--- src/rtl/elevator_pkg.sv ---
// elevator_pkg: shared FSM state encoding and travel direction constants
package elevator_pkg;
  typedef enum logic [1:0] {IDLE = 2'd0, MOVE = 2'd1, DOOR = 2'd2} state_t;
  localparam logic DIR_UP   = 1'b1;
  localparam logic DIR_DOWN = 1'b0;
endpackage

--- src/rtl/elevator_req_fifo.sv ---
// elevator_req_fifo: synchronous request FIFO with combinational head and occupancy count
module elevator_req_fifo
  import elevator_pkg::*;
#(
  parameter int WIDTH = 2,
  parameter int DEPTH = 4
) (
  input  logic                     clk,
  input  logic                     rst_n,
  input  logic                     push,
  input  logic                     pop,
  input  logic [WIDTH-1:0]         din,
  output logic [WIDTH-1:0]         head,
  output logic                     full,
  output logic                     empty,
  output logic [$clog2(DEPTH):0]   count
);
  localparam int AW = $clog2(DEPTH);
  logic [WIDTH-1:0] r_mem [DEPTH];
  logic [AW-1:0]    r_wr;
  logic [AW-1:0]    r_rd;
  logic [AW:0]      r_count;
  logic             w_push;
  logic             w_pop;
  assign full   = r_count == (AW+1)'(DEPTH);
  assign empty  = r_count == '0;
  assign count  = r_count;
  assign head   = r_mem[r_rd];
  assign w_push = push && !full;
  assign w_pop  = pop && !empty;
  // storage array needs no reset; emptiness is tracked by the count
  always_ff @(posedge clk) begin
    if (w_push) r_mem[r_wr] <= din;
  end
  // pointers wrap naturally because DEPTH is a power of two
  always_ff @(posedge clk or negedge rst_n) begin
    if (!rst_n) begin
      r_wr    <= '0;
      r_rd    <= '0;
      r_count <= '0;
    end else begin
      r_wr    <= r_wr + AW'(w_push);
      r_rd    <= r_rd + AW'(w_pop);
      r_count <= r_count + (AW+1)'(w_push) - (AW+1)'(w_pop);
    end
  end
endmodule

--- src/rtl/elevator_motion_ctrl.sv ---
// elevator_motion_ctrl: queues floor requests and moves the car floor by floor with door dwell
module elevator_motion_ctrl
  import elevator_pkg::*;
#(
  parameter int FLOORS        = 4,
  parameter int FLOOR_W       = $clog2(FLOORS),
  parameter int DEPTH         = 4,
  parameter int TRAVEL_CYCLES = 8,
  parameter int DOOR_CYCLES   = 5
) (
  input  logic                   clk,
  input  logic                   rst_n,
  input  logic                   req_valid,
  input  logic [FLOOR_W-1:0]     req_floor,
  output logic                   req_ready,
  output logic                   req_err,
  input  logic                   hold,
  output logic [FLOOR_W-1:0]     actual_floor,
  output logic [FLOOR_W-1:0]     target_floor,
  output logic                   down_up_flag,
  output logic                   stop_go_flag,
  output logic                   door_open,
  output logic [$clog2(DEPTH):0] pending
);
  localparam int TMAX = TRAVEL_CYCLES > DOOR_CYCLES ? TRAVEL_CYCLES : DOOR_CYCLES;
  localparam int TW   = $clog2(TMAX + 1);
  localparam logic [TW-1:0] TRAVEL_LOAD = TW'(TRAVEL_CYCLES - 1);
  localparam logic [TW-1:0] DOOR_LOAD   = TW'(DOOR_CYCLES - 1);
  state_t             r_state;
  state_t             w_state_n;
  logic [FLOOR_W-1:0] r_floor;
  logic [FLOOR_W-1:0] w_floor_n;
  logic [TW-1:0]      r_timer;
  logic [TW-1:0]      w_timer_n;
  logic               r_dir;
  logic               w_dir_n;
  logic               r_err;
  logic               w_pop;
  logic               w_push;
  logic               w_bad;
  logic               w_full;
  logic               w_empty;
  logic [FLOOR_W-1:0] w_head;
  logic [FLOOR_W-1:0] w_step;
  assign w_bad  = 32'(req_floor) >= 32'(FLOORS);
  assign w_push = req_valid && !w_full && !w_bad;
  assign w_step = r_dir == DIR_UP ? r_floor + FLOOR_W'(1) : r_floor - FLOOR_W'(1);
  elevator_req_fifo #(.WIDTH(FLOOR_W), .DEPTH(DEPTH)) u_fifo (
    .clk   (clk),
    .rst_n (rst_n),
    .push  (w_push),
    .pop   (w_pop),
    .din   (req_floor),
    .head  (w_head),
    .full  (w_full),
    .empty (w_empty),
    .count (pending)
  );
  assign req_ready    = !w_full;
  assign req_err      = r_err;
  assign actual_floor = r_floor;
  assign target_floor = w_empty ? '0 : w_head;
  assign stop_go_flag = r_state == MOVE;
  assign down_up_flag = r_state == MOVE && r_dir;
  assign door_open    = r_state == DOOR;
  // state, floor, timer and direction registers; error flag echoes a rejected out-of-range floor
  always_ff @(posedge clk or negedge rst_n) begin
    if (!rst_n) begin
      r_state <= IDLE;
      r_floor <= '0;
      r_timer <= '0;
      r_dir   <= DIR_DOWN;
      r_err   <= 1'b0;
    end else begin
      r_state <= w_state_n;
      r_floor <= w_floor_n;
      r_timer <= w_timer_n;
      r_dir   <= w_dir_n;
      r_err   <= req_valid && !w_full && w_bad;
    end
  end
  // next-state logic; hold freezes everything, and the head is popped only on arrival
  always_comb begin
    w_state_n = r_state;
    w_floor_n = r_floor;
    w_timer_n = r_timer;
    w_dir_n   = r_dir;
    w_pop     = 1'b0;
    if (!hold) begin
      case (r_state)
        IDLE: begin
          if (!w_empty && w_head == r_floor) begin
            w_pop     = 1'b1;
            w_state_n = DOOR;
            w_timer_n = DOOR_LOAD;
          end else if (!w_empty) begin
            w_dir_n   = w_head > r_floor ? DIR_UP : DIR_DOWN;
            w_state_n = MOVE;
            w_timer_n = TRAVEL_LOAD;
          end
        end
        MOVE: begin
          if (r_timer == '0) begin
            w_floor_n = w_step;
            w_timer_n = TRAVEL_LOAD;
            if (w_step == w_head) begin
              w_pop     = 1'b1;
              w_state_n = DOOR;
              w_timer_n = DOOR_LOAD;
            end
          end else begin
            w_timer_n = r_timer - TW'(1);
          end
        end
        DOOR: begin
          w_state_n = r_timer == '0 ? IDLE : DOOR;
          w_timer_n = r_timer == '0 ? r_timer : r_timer - TW'(1);
        end
        default: w_state_n = IDLE;
      endcase
    end
  end
endmodule

--- config.mk ---
export PLATFORM = asap7
export DESIGN_NAME = elevator_motion_ctrl
export DESIGN_NICKNAME = d
export VERILOG_FILES = /design/src/rtl/elevator_pkg.sv /design/src/rtl/elevator_req_fifo.sv /design/src/rtl/elevator_motion_ctrl.sv
export SDC_FILE = /design/constraint.sdc
export NUM_CORES = 1
export LEC_CHECK = 0
export BUFFER_PORTS_ARGS = -buffer_cell BUFx2_ASAP7_75t_R
export CORE_MARGIN = 2
export CORE_UTILIZATION = 53
export CORNER = BC
export DETAILED_ROUTE_END_ITERATION = 8
export PLACE_DENSITY = 0.85
export SYNTH_ARGS = -nofsm -noshare
export SYNTH_HDL_FRONTEND = slang
export SYNTH_HIERARCHICAL = 1
export SYNTH_MINIMUM_KEEP_SIZE = 0
export SYNTH_SLANG_ARGS = --single-unit
--- constraint.sdc ---
# times in ps, capacitances in fF
create_clock -name clk -period 300 [get_ports clk]
set_input_delay 15 -clock clk [delete_from_list [all_inputs] [get_ports clk]]
set_output_delay 15 -clock clk [all_outputs]
set_load 5 [all_outputs]
==> Flow_metrics.wiki, run 1 <==
{| class="wikitable"
! Metric !! Value
|-
| WL M4 || 28 um
|-
| Arrival time reported for the critical path endpoint || 353 ps
|-
| Initial Util || 55.3%
|-
| HPWL reported at the end of detailed placement || 315 um
|-
| Failing checks || negative setup slack
|-
| Detailed-routing wirelength on M2 || 159 um
|-
| Number of antenna repair diodes || 0
|-
| Number of remaining DRC errors || 0
|-
| Largest fanout of any net on the critical path || 7
|-
| Count of max-cap constraint violations || 0
|-
| Slowest library cell on the worst path || DFFASRHQNx1_ASAP7_75t_R
|-
| Last weighted congestion value of the routability-driven placer || 0.538
|-
| Resized cells post-CTS || 0
|-
| CTS tree || built
|-
| Final count of pins violating max slew || 0
|-
| Synth top area share || 25.7%
|-
| Cell taking the most area after synthesis || DFFASRHQNx1_ASAP7_75t_R
|-
| Fill cell instance count of the final layout || 256
|-
| Multi-input gate area || 12.5 sq um
|-
| Leakage component of the power || 16.0 nW
|-
| WL M3 || 209 um
|-
| Final Critical Period || 328 ps
|-
| Pwr per Cell Area || 36000 nW/um^2
|-
| Normalized max-slew margin || 78.4%
|-
| Io pins || 18
|-
| Flop2flop setup slack || -28 ps
|-
| All-Layer GR Usage || 4.47%
|-
| Start-to-end type of the worst setup path || reg -> reg
|-
| Minimum setup slack in the final design || -27.5 ps
|-
| Routed Antenna Nets || 0
|-
| Area of the die || 114 sq um
|-
| H-tree depth || 1
|-
| Count of input and output buffers || 16
|-
| Critical path data required time || 325 ps
|-
| F_max || 3.05 GHz
|-
| Remaining global-route overflow || 0
|-
| Total via count in the routed design || 1590
|-
| Share of the clock period used by the worst path || 109%
|-
| Wirelength, routed || 404 um
|-
| First-pass GRT wire length || 669 um
|-
| Pin slew with the least headroom to its limit || 69.2 ps
|-
| Die height || 10.7 um
|-
| Min-Delay Path Class || in -> async
|-
| Area added between synthesis and finish || 18.7%
|-
| Delay of the slowest cell on the worst path || 50 ps
|-
| Cell variety after synth || 40
|-
| Number of endpoints failing setup at the final stage || 3
|-
| Unrepaired setup endpoints after global routing || true
|-
| Crit path launch type || flop
|-
| Minimum hold slack || 1.33 ps
|-
| Via count normalized by instance count || 5.80
|-
| Clk pin slew, worst setup/hold paths || 32 ps
|-
| TritonRoute pass-1 iters || 2
|-
| CP Cell Sequence || BUFx6f -> NAND2x1 -> OA211x2 -> AO21x2 -> XOR2x1 -> AND4x1 -> OA31x2 -> AND2x2 -> OA211x2 -> XOR2x2 -> NOR2x1 -> AND2x2 -> FAx1 -> XNOR2x2
|-
| Capturing element type of the critical path || flop
|-
| Number of sinks driven by the clock tree || 24
|-
| Gate count of the mapped netlist || 178
|-
| Number of clock buffers inserted by TritonCTS || 3
|-
| Commonest cells in the netlist || INVx1_ASAP7_75t_R, DFFASRHQNx1_ASAP7_75t_R, AO21x1_ASAP7_75t_R, NOR2x1_ASAP7_75t_R
|-
| Initial DRC count || 26
|-
| Average cell area after synthesis || 0.133 sq um
|-
| Number of flip-flops and latches in the synthesized netlist || 24
|-
| Sequential-to-total area share from yosys stat || 35.6%
|-
| Final cell utilization of the core || 65.6%
|-
| Drt wl/cell || 1.47 um
|-
| Clock Path Buffers || 2
|-
| Number of global-route vias before repair || 1509
|-
| Pin count of the biggest net entering global routing || 17
|-
| Sequential standard cell area || 8.40 sq um
|-
| Top cells by area in the synthesized netlist || DFFASRHQNx1_ASAP7_75t_R, DFFHQNx1_ASAP7_75t_R, XNOR2x2_ASAP7_75t_R, AO21x1_ASAP7_75t_R, NOR2x1_ASAP7_75t_R
|-
| Root buffer selected by CTS || BUFx2_ASAP7_75t_R
|-
| Synthesis Warnings || 33
|-
| Maximum VDD drop || 0.00700 V
|-
| Placeable core region || 42.7 sq um
|-
| Chip Width || 10.7 um
|-
| Setup clock skew after layout || 4.44 ps
|-
| Share of final-layout standard cells stronger than drive strength 1 || 41.2%
|-
| Count leader, synth || INVx1_ASAP7_75t_R
|-
| Run status || finished, violations left
|-
| Post-synthesis instance area || 23.6 sq um
|-
| Number of endpoints with negative hold slack in the final report || 0
|-
| Async S/R FF share, synth || 66.7%
|-
| Most used DFF post-synth || DFFASRHQNx1_ASAP7_75t_R
|-
| Total Nets Final || 234
|-
| Clock latency on the worst-skew pair || 37 ps
|-
| Site row count || 24
|}
-- final timing paths --
kind / end / start / depth (start not counted)
max reg2reg: u_fifo/count[2] / u_fifo/r_rd[0] / 14
max in group asynchronous: u_fifo/r_rd[0] / rst_n / 3
min reg2reg: u_fifo/r_mem[1][0] / u_fifo/r_mem[1][0] / 1
max: u_fifo/count[2] / u_fifo/r_rd[0] / 14
min: r_timer[3] / rst_n / 3
min in group clk: u_fifo/r_mem[3][1] / req_floor[1] / 3
-- metal layers --
metal  part of all wire, %  GRT usage, %
M7                       0             0
M6                       0             0
M5                     1.7          1.18
M4                     6.9          1.58
M3                      52          9.70
M2                      39          9.07
-- flip-flops by register name, indices dropped and copies added (netlist names) --
| name | flops |
|---|---|
| r_state | 2 |
| actual_floor | 2 |
| u_fifo/count | 3 |
| u_fifo/r_wr | 2 |
| r_dir | 1 |
| r_timer | 4 |
| u_fifo/r_mem | 8 |
| u_fifo/r_rd | 2 |
-- cell usage in the layout, fill, tap and decap left out, types with 2 or more instances in the layout --
| cell type | n |
|---|---|
| INVx1_ASAP7_75t_R | 26 |
| XNOR2x2_ASAP7_75t_R | 8 |
| NOR2x1_ASAP7_75t_R | 14 |
| AOI21x1_ASAP7_75t_R | 4 |
| AND5x1_ASAP7_75t_R | 2 |
| OA21x2_ASAP7_75t_R | 6 |
| AO21x1_ASAP7_75t_R | 13 |
| OR3x1_ASAP7_75t_R | 4 |
| BUFx3_ASAP7_75t_R | 19 |
| XOR2x2_ASAP7_75t_R | 3 |
| DFFHQNx1_ASAP7_75t_R | 8 |
| AND2x2_ASAP7_75t_R | 10 |
| AND4x1_ASAP7_75t_R | 4 |
| OA211x2_ASAP7_75t_R | 9 |
| OR2x2_ASAP7_75t_R | 3 |
| AO31x2_ASAP7_75t_R | 2 |
| NAND2x1_ASAP7_75t_R | 10 |
| TIEHIx1_ASAP7_75t_R | 16 |
| DFFASRHQNx1_ASAP7_75t_R | 16 |
| AND3x1_ASAP7_75t_R | 5 |
| BUFx2_ASAP7_75t_R | 24 |
-- timing repair --
item	4_1_cts	5_1_grt
setup endpoints to repair	3	3
endpoints found under the hold margin	21	0
setup buffers	2	1
pin swaps	0	1
hold buffers	5	0
gates cloned	0	0
-- final cells by class --
cell class	instances	share of cell area, %
Tap cell	48	4.99
Inverter	28	4.73
Timing Repair Buffer	41	11.9
Clock buffer	4	1.20
Multi-Input combinational cell	112	44.5
Tie cell	17	2.65
Sequential cell	24	30.0
-- critical path, delay by kind of cell (launching register included) --
kind / cells / cell delay (ps)
simple gates: 5 / 73
flops: 1 / 50
xor+xnor: 3 / 66
compound gates: 4 / 92
buf+inv: 1 / 17
fa+ha+maj: 1 / 17
-- power breakdown --
| part | switching, W | internal (W) | total (W) |
|---|---|---|---|
| Clock | 0.0000380 | 0.0000217 | 0.0000597 |
| Combinational | 0.000318 | 0.000349 | 0.000666 |
| Sequential | 0.0000680 | 0.000215 | 0.000283 |
| Total | 0.000424 | 0.000586 | 0.00101 |
-- through the flow --
| stage | TNS (ps) | cells | worst slack (ps) | area, sq um | power [W] |
|---|---|---|---|---|---|
| floorplan | -44.1 | 192 | -23.3 | 24.2 | 0.000835 |
| global placement | -38.7 | 264 | -20.5 | 27.2 | 0.000945 |
| detailed placement | -50.3 | 264 | -24.4 | 27.2 | 0.000953 |
| CTS | -72.7 | 275 | -27.8 | 28.1 | 0.00102 |
| global route | -83.8 | 274 | -35.6 | 28.0 | 0.00105 |
| finish | -61.1 | 274 | -27.5 | 28.0 | 0.00101 |
-- logic make-up after synthesis --
| family | after synthesis | synth area share, % |
|---|---|---|
| AND/OR/NAND/NOR | 55 | 21.4 |
| flip-flops | 24 | 35.6 |
| XOR/XNOR | 13 | 8.96 |
| buffers and inverters | 39 | 11.1 |
| other | 3 | 0.556 |
| adder cells (fa/ha/maj) | 2 | 1.42 |
| AO/OA/AOI/OAI | 42 | 21.0 |
No activity file was read; power rests on OpenSTA's default activity.
==> run 2: changes to the inputs <==
Settings changed: CORE_MARGIN 2 to 1.5.
==> run 2 against run 1 <==
Effect of this change: total power fell by 1.1%; design area down 0.52%; sequential cell count unchanged; clock power decreased by 7.5%; the run still ends with negative setup slack unresolved; combinational power decreased by 2%; largest cell class unchanged; sequential share of layout area increased by 0.16 points; count of clock-buffer cells in the layout decreased by 1; wire length shrank 7.2%; non-clock buffer count shrank 1.
==> Flow_metrics.wiki, run 2 (synthesized netlist as in run 1, its figures left out) <==
{| class="wikitable"
! Metric !! Value
|-
| Normalized max-slew margin || 75.1% (-3.2 points)
|-
| Capturing element type of the critical path || flop
|-
| Pin slew with the least headroom to its limit || 79.6 ps (+10.4 ps)
|-
| Top library cells by usage in the layout, fill and taps aside || INVx1_ASAP7_75t_R, BUFx2_ASAP7_75t_R, BUFx3_ASAP7_75t_R
|-
| Run status || finished, violations left
|-
| Minimum setup slack in the final design || -31.7 ps (-4.20 ps)
|-
| Root buffer selected by CTS || BUFx2_ASAP7_75t_R
|-
| Delay of the slowest cell on the worst path || 47 ps (-2 ps)
|-
| Startpoint of the most critical setup path || u_fifo/r_rd[0]
|-
| Count of input and output buffers || 16 (unchanged)
|-
| Start-to-end type of the worst setup path || reg -> reg
|-
| Via count normalized by instance count || 5.77 (-0.58%)
|-
| Min-Delay Path Class || in -> reg
|-
| Share of final-layout standard cells stronger than drive strength 1 || 40.9% (-0.26 points)
|-
| Pwr per Cell Area || 35800 nW/um^2 (-0.54%)
|-
| Failing checks || negative setup slack
|-
| Number of global-route vias before repair || 1539 (+2.0%)
|-
| HP Start || req_floor[0]
|-
| Clock latency on the worst-skew pair || 37 ps (about the same)
|-
| CTS tree || built
|-
| Minimum hold slack || 2.29 ps (+0.961 ps)
|-
| Number of endpoints with negative hold slack in the final report || 0 (unchanged)
|-
| Number of endpoints failing setup at the final stage || 3 (unchanged)
|-
| Wirelength, routed || 375 um (-7.2%)
|-
| F_max || 3.01 GHz (-1.3%)
|-
| Number of flip-flops in the largest register || 8 (unchanged)
|-
| Routed Antenna Nets || 0 (unchanged)
|-
| TritonRoute pass-1 iters || 3 (+1)
|-
| Unrepaired setup endpoints after global routing || true
|-
| Final Instance Count excl. Fillers || 273 (-0.36%)
|-
| Post-route total power || 0.000999 W (-1.1%)
|-
| Slowest library cell on the worst path || DFFASRHQNx1_ASAP7_75t_R
|-
| Largest fanout of any net on the critical path || 9 (+2)
|-
| Clock Path Buffers || 2 (unchanged)
|-
| Drt wl/cell || 1.37 um (-6.8%)
|-
| All-Layer GR Usage || 5.43% (+0.97 points)
|-
| Io pins || 18 (unchanged)
|-
| Top delay family on crit path || compound AO/OA/AOI/OAI gates
|-
| Chip Width || 9.67 um (-9.4%)
|-
| Pin count of the biggest net entering global routing || 17 (unchanged)
|-
| Number of antenna repair diodes || 0 (unchanged)
|-
| Remaining global-route overflow || 0 (unchanged)
|-
| HPWL reported at the end of detailed placement || 299 um (-5.3%)
|-
| Arrival time reported for the critical path endpoint || 356 ps (+3 ps)
|-
| Worst reg2reg path startpoint || u_fifo/r_rd[0]
|-
| Most common cell after layout, fill and taps aside || INVx1_ASAP7_75t_R
|-
| Total via count in the routed design || 1575 (-0.94%)
|-
| Count of buffering cells on the critical path with inverters included || 1 (unchanged)
|-
| Final Critical Period || 332 ps (+4.20 ps)
|-
| Initial Util || 54.8% (-0.45 points)
|-
| First-pass GRT wire length || 652 um (-2.5%)
|-
| Number of sinks driven by the clock tree || 24 (unchanged)
|-
| Leakage component of the power || 15.8 nW (-1.1%)
|-
| Number of remaining DRC errors || 0 (unchanged)
|-
| Clk pin slew, worst setup/hold paths || 32 ps (about the same)
|-
| Die height || 9.67 um (-9.4%)
|-
| Final count of pins violating max slew || 0 (unchanged)
|-
| Top reg by flops || u_fifo/r_mem
|-
| Crit path launch type || flop
|-
| Share of the clock period used by the worst path || 111% (+1.4 points)
|-
| Placeable core region || 43.0 sq um (+0.82%)
|-
| Count of max-cap constraint violations || 0 (unchanged)
|-
| Fill cell instance count of the final layout || 249 (-2.7%)
|-
| Number of placed instances with taps included || 262 (-0.76%)
|-
| Critical path data required time || 325 ps (about the same)
|-
| Number of clock buffers inserted by TritonCTS || 3 (unchanged)
|-
| Site row count || 24 (unchanged)
|-
| Area of the die || 93.6 sq um (-18%)
|-
| Setup clock skew after layout || 3.70 ps (-0.747 ps)
|-
| CP Cell Sequence || BUFx6f -> NAND2x1 -> OA211x2 -> AO21x2 -> XOR2x1 -> AND4x1 -> OA31x2 -> AND2x2 -> OA211x2 -> XOR2x2 -> NOR2x1 -> AND2x2 -> FAx1 -> XNOR2x2
|-
| Area added between synthesis and finish || 18.1%
|-
| H-tree depth || 1 (unchanged)
|-
| Maximum VDD drop || 0.00590 V (-16%)
|-
| Last weighted congestion value of the routability-driven placer || 0.507 (-5.8%)
|-
| Initial DRC count || 39 (+50%)
|-
| Total Nets Final || 233 (-0.43%)
|}
==> run 2: routing by layer <==
metal | vias up | part of all wire (%) | global-route usage, % | wire length (um)
M2 | 856 | 39 | 11.5 | 147
M1 | 651 | - | - | -
M4 | 14 | 5.9 | 1.61 | 22
M3 | 54 | 51 | 11.3 | 191
M7 | - | 0 | 0 | 0
M6 | 0 | 0 | 0 | 0
M5 | 0 | 3.5 | 1.86 | 13
==> run 2: cell type report <==
| class | instances | area, sq um | share of cell area, % |
|---|---|---|---|
| Sequential cell | 24 | 8.40 | 30.1 |
| Clock buffer | 3 | 0.219 | 0.785 |
| Tap cell | 48 | 1.40 | 5.02 |
| Timing Repair Buffer | 40 | 3.24 | 11.6 |
| Multi-Input combinational cell | 112 | 12.5 | 44.8 |
| Tie cell | 17 | 0.744 | 2.67 |
| Inverter | 28 | 1.33 | 4.76 |
| Clock inverter | 1 | 0.0729 | 0.262 |
==> run 2: worst paths after layout <==
check | end | slack (ps) | depth (start not counted)
setup / recovery | u_fifo/count[2] | -32 | 14
hold / removal | u_fifo/r_mem[0][0] | 2 | 3
setup reg to reg | u_fifo/count[2] | -32 | 14
hold reg to reg | u_fifo/r_mem[1][0] | 40 | 1
max in group asynchronous | u_fifo/r_wr[0] | 272 | 4
min in group asynchronous | r_dir | 11 | 4
==> run 2: worst reg2reg max path, delay by kind of cell, from the launching register on <==
kind	cells	stage delay (ps)
adder cells (fa/ha/maj)	1	17
AND/OR/NAND/NOR	5	78
buffers and inverters	1	18
XOR/XNOR	3	67
flip-flops	1	47
AO/OA/AOI/OAI	4	93
==> run 2: what timing repair did <==
| item | in CTS | in global routing |
|---|---|---|
| hold endpoints to repair | 21 | 3 |
| hold buffers | 5 | 1 |
| endpoints found under the setup margin | 3 | 3 |
| resized for setup | 0 | 0 |
| setup buffers | 1 | 0 |
==> run 2: power breakdown <==
part | leakage [nW] | internal, W | switching, W
sequential | 3.09 | 0.000215 | 0.0000755
combinational | 12.6 | 0.000347 | 0.000306
clock | 0.179 | 0.0000157 | 0.0000395
==> run 2: stage by stage <==
stage	area [sq um]	setup TNS, ps	worst slack (ps)	utilization, %
3_3_place_gp	27.1	-35.2	-18.9	62.9
6_report	27.9	-71.4	-31.7	64.8
3_5_place_dp	27.1	-44.6	-22.8	62.9
5_1_grt	27.9	-92.6	-39.1	64.8
4_1_cts	27.8	-68.8	-30.7	64.6
2_1_floorplan	24.2	-44.1	-23.3	-
==> run 3: changes to the inputs <==
--- a/config.mk
+++ b/config.mk
@@ -12,3 +12,3 @@
 export DETAILED_ROUTE_END_ITERATION = 8
-export PLACE_DENSITY = 0.85
+export PLACE_DENSITY = 0.77
 export SYNTH_ARGS = -nofsm -noshare
==> constraint.sdc (replaced) <==
# times in ps, capacitances in fF
create_clock -name clk -period 300 [get_ports clk]
set_input_delay 60 -clock clk [delete_from_list [all_inputs] [get_ports clk]]
set_output_delay 60 -clock clk [all_outputs]
set_load 5 [all_outputs]
==> run 3 against run 2 <==
Effect of this change: the flow still finishes with violations (negative setup slack); fmax fell by 1.1%; wire length increased by 8.3%; via count increased by 5.8%; final cell count fell by 0.37%; register-to-register slack got worse by 4 ps; worst hold slack better by 19 ps; die area unchanged; total power rose by 2.4%; count of clock-buffer cells in the layout stayed put; non-clock buffer count shrank 1; sequential cell count is the same; critical path type unchanged.
==> Flow_metrics.wiki, run 3 (synthesized netlist as in run 1, its figures left out) <==
{| class="wikitable"
! Metric !! Value
|-
| Run status || finished, violations left
|-
| Failing checks || negative setup slack
|-
| Maximum VDD drop || 0.00665 V (+13%)
|-
| Total Nets Final || 232 (-0.43%)
|-
| Min-Delay Path Class || in -> async
|-
| Initial Util || 54.8% (unchanged)
|-
| Routed Antenna Nets || 0 (unchanged)
|-
| Switching power summed over all nets || 0.000431 W (+2.4%)
|-
| Total via count in the routed design || 1667 (+5.8%)
|-
| Final count of pins violating max slew || 0 (unchanged)
|-
| Unrepaired setup endpoints after global routing || true
|-
| Last weighted congestion value of the routability-driven placer || 0.494 (-2.7%)
|-
| Critical path data required time || 325 ps (about the same)
|-
| Total internal power || 0.000591 W (+2.4%)
|-
| First-pass GRT wire length || 697 um (+6.9%)
|-
| Wirelength, routed || 406 um (+8.3%)
|-
| Number of antenna repair diodes || 0 (unchanged)
|-
| Switching portion of total power || 42.2% (about the same)
|-
| Number of endpoints failing setup at the final stage || 3 (unchanged)
|-
| HPWL reported at the end of detailed placement || 329 um (+10%)
|-
| Number of clock buffers inserted by TritonCTS || 3 (unchanged)
|-
| Area added between synthesis and finish || 18.2% (about the same)
|-
| Count of input and output buffers || 16 (unchanged)
|-
| Most common cell after layout, fill and taps aside || INVx1_ASAP7_75t_R
|-
| H-tree depth || 1 (unchanged)
|-
| Setup clock skew after layout || 4.51 ps (+0.817 ps)
|-
| Post-route total power || 0.00102 W (+2.4%)
|-
| Top library cells by usage in the layout, fill and taps aside || INVx1_ASAP7_75t_R, BUFx3_ASAP7_75t_R, BUFx2_ASAP7_75t_R
|-
| Arrival time reported for the critical path endpoint || 360 ps (+4 ps)
|-
| Normalized max-slew margin || 79.2% (+4.1 points)
|-
| Number of endpoints with negative hold slack in the final report || 0 (unchanged)
|-
| Site row count || 24 (unchanged)
|-
| Share of the clock period used by the worst path || 112% (+1.2 points)
|-
| CP Cell Sequence || BUFx6f -> NAND2x1 -> OA211x2 -> AO21x2 -> XOR2x1 -> AND4x1 -> OA31x2 -> AND2x2 -> OA211x2 -> XOR2x2 -> NOR2x1 -> AND2x2 -> FAx1 -> XNOR2x2
|-
| Delay of the slowest cell on the worst path || 50 ps (+3 ps)
|-
| Clk pin slew, worst setup/hold paths || 33 ps (about the same)
|-
| Top delay family on crit path || compound AO/OA/AOI/OAI gates
|-
| Initial DRC count || 38 (-2.6%)
|-
| Crit path launch type || flop
|-
| Number of remaining DRC errors || 0 (unchanged)
|-
| Pwr per Cell Area || 36700 nW/um^2 (+2.3%)
|-
| Top reg by flops || u_fifo/r_mem
|-
| Count of max-cap constraint violations || 0 (unchanged)
|-
| Number of placed instances with taps included || 264 (+0.76%)
|-
| Clk network pwr share || 5.4% (about the same)
|-
| Pin slew with the least headroom to its limit || 66.5 ps (-13.1 ps)
|-
| Clock latency on the worst-skew pair || 37 ps (about the same)
|-
| Chip Width || 9.67 um (unchanged)
|-
| Sequential fraction of design power || 28.0% (-1.1 points)
|-
| Number of buffers inserted by hold repair at cts || 0 (-5)
|-
| Number of flip-flops in the largest register || 8 (unchanged)
|-
| Leakage component of the power || 16.0 nW (+0.71%)
|-
| Final Critical Period || 335 ps (+3.65 ps)
|-
| Detailed-routing wirelength on M2 || 162 um (+10%)
|-
| TritonRoute pass-1 iters || 2 (-1)
|-
| Final Instance Count excl. Fillers || 272 (-0.37%)
|-
| All-Layer GR Usage || 5.70% (+0.26 points)
|-
| Count of buffering cells on the critical path with inverters included || 1 (unchanged)
|-
| CTS tree || built
|-
| Via count normalized by instance count || 6.13 (+6.2%)
|-
| Root buffer selected by CTS || BUFx2_ASAP7_75t_R
|-
| Area of the die || 93.6 sq um (unchanged)
|-
| Minimum setup slack in the final design || -35.4 ps (-3.65 ps)
|-
| WL M3 || 202 um (+5.8%)
|-
| Remaining global-route overflow || 0 (unchanged)
|-
| Number of sinks driven by the clock tree || 24 (unchanged)
|-
| Pin count of the biggest net entering global routing || 17 (unchanged)
|-
| Drt wl/cell || 1.49 um (+8.7%)
|-
| Clock Path Buffers || 2 (unchanged)
|-
| Die height || 9.67 um (unchanged)
|-
| Placeable core region || 43.0 sq um (unchanged)
|-
| Relative contribution of combinational cells to total power || 66.7% (+1.4 points)
|-
| WL M4 || 32 um (+45%)
|-
| Largest fanout of any net on the critical path || 8 (-1)
|-
| Capturing element type of the critical path || flop
|-
| Final cell utilization of the core || 64.8% (about the same)
|-
| Io pins || 18 (unchanged)
|-
| Start-to-end type of the worst setup path || reg -> reg
|-
| Slowest library cell on the worst path || DFFASRHQNx1_ASAP7_75t_R
|-
| Number of global-route vias before repair || 1549 (+0.65%)
|-
| Share of final-layout standard cells stronger than drive strength 1 || 41.1% (+0.18 points)
|-
| Minimum hold slack || 21.3 ps (+19.0 ps)
|-
| F_max || 2.98 GHz (-1.1%)
|}
==> run 3: cell types whose count changed in the layout (fill, tap and decap cells not counted) <==
cell / previous run / this run
BUFx3_ASAP7_75t_R: 17 / 22
AO21x2_ASAP7_75t_R: 1 / 2
BUFx2_ASAP7_75t_R: 25 / 19
AO21x1_ASAP7_75t_R: 13 / 12
==> run 3: worst paths after layout <==
kind / to / cells past startpoint / start / slack [ps]
worst min-delay path: actual_floor[1] / 1 / rst_n / 21
min in group clk: u_fifo/r_mem[0][0] / 2 / req_floor[0] / 35
max in group asynchronous: r_timer[2] / 1 / rst_n / 261
worst max register to register: u_fifo/count[2] / 14 / u_fifo/r_rd[0] / -35
worst max-delay path: u_fifo/count[2] / 14 / u_fifo/r_rd[0] / -35
worst min register to register: r_timer[2] / 1 / r_timer[2] / 43
==> run 3: stage by stage <==
stage	instance area, sq um	TNS, ps	setup WS (ps)
3_5_place_dp	27.2	-72.5	-31.8
2_1_floorplan	24.2	-44.1	-23.3
6_report	27.9	-94.1	-35.4
5_1_grt	27.9	-113	-41.4
3_3_place_gp	27.2	-48.0	-23.5
4_1_cts	27.7	-99.8	-36.8
==> run 3: what timing repair did <==
| action | 4_1_cts | 5_1_grt |
|---|---|---|
| setup buffers | 2 | 2 |
| gates cloned | 0 | 0 |
| pin swaps | 0 | 1 |
| resized for setup | 0 | 1 |
| setup endpoints to repair | 3 | 5 |
==> run 3: final cells by class <==
cell class / count / area (sq um)
fill: 235 / 15.1
multi-input combinational: 112 / 12.5
sequential: 24 / 8.40
timing repair buffer: 39 / 3.24
tap: 48 / 1.40
inverter: 28 / 1.33
tie: 17 / 0.744
clock buffer: 3 / 0.219
clock inverter: 1 / 0.0729
==> run 3: power groups by stage <==
stage	logic (W)	clock network (W)	registers (W)
3_3_place_gp	0.000645	0	0.000288
6_report	0.000682	0.0000549	0.000286
5_1_grt	0.000708	0.0000577	0.000291
4_1_cts	0.000669	0.0000555	0.000286
2_1_floorplan	0.000568	0	0.000267
3_5_place_dp	0.000658	0	0.000290
==> run 3: worst reg2reg max path: cells and delay by family (launching register included) <==
family	cells	stage delay, ps
buffers and inverters	1	18
AND/OR/NAND/NOR	5	76
flip-flops	1	50
XOR/XNOR	3	68
adder cells (fa/ha/maj)	1	17
AO/OA/AOI/OAI	4	93
==> run 3: per-layer routing <==
| layer | up-vias | global-route usage, % | share of wire, % |
|---|---|---|---|
| M1 | 650 | - | - |
| M2 | 912 | 13.1 | 40 |
| M3 | 97 | 11.6 | 50 |
| M4 | 8 | 1.52 | 7.9 |
| M5 | 0 | 1.30 | 2.0 |
| M6 | 0 | 0 | 0 |
| M7 | - | 0 | 0 |
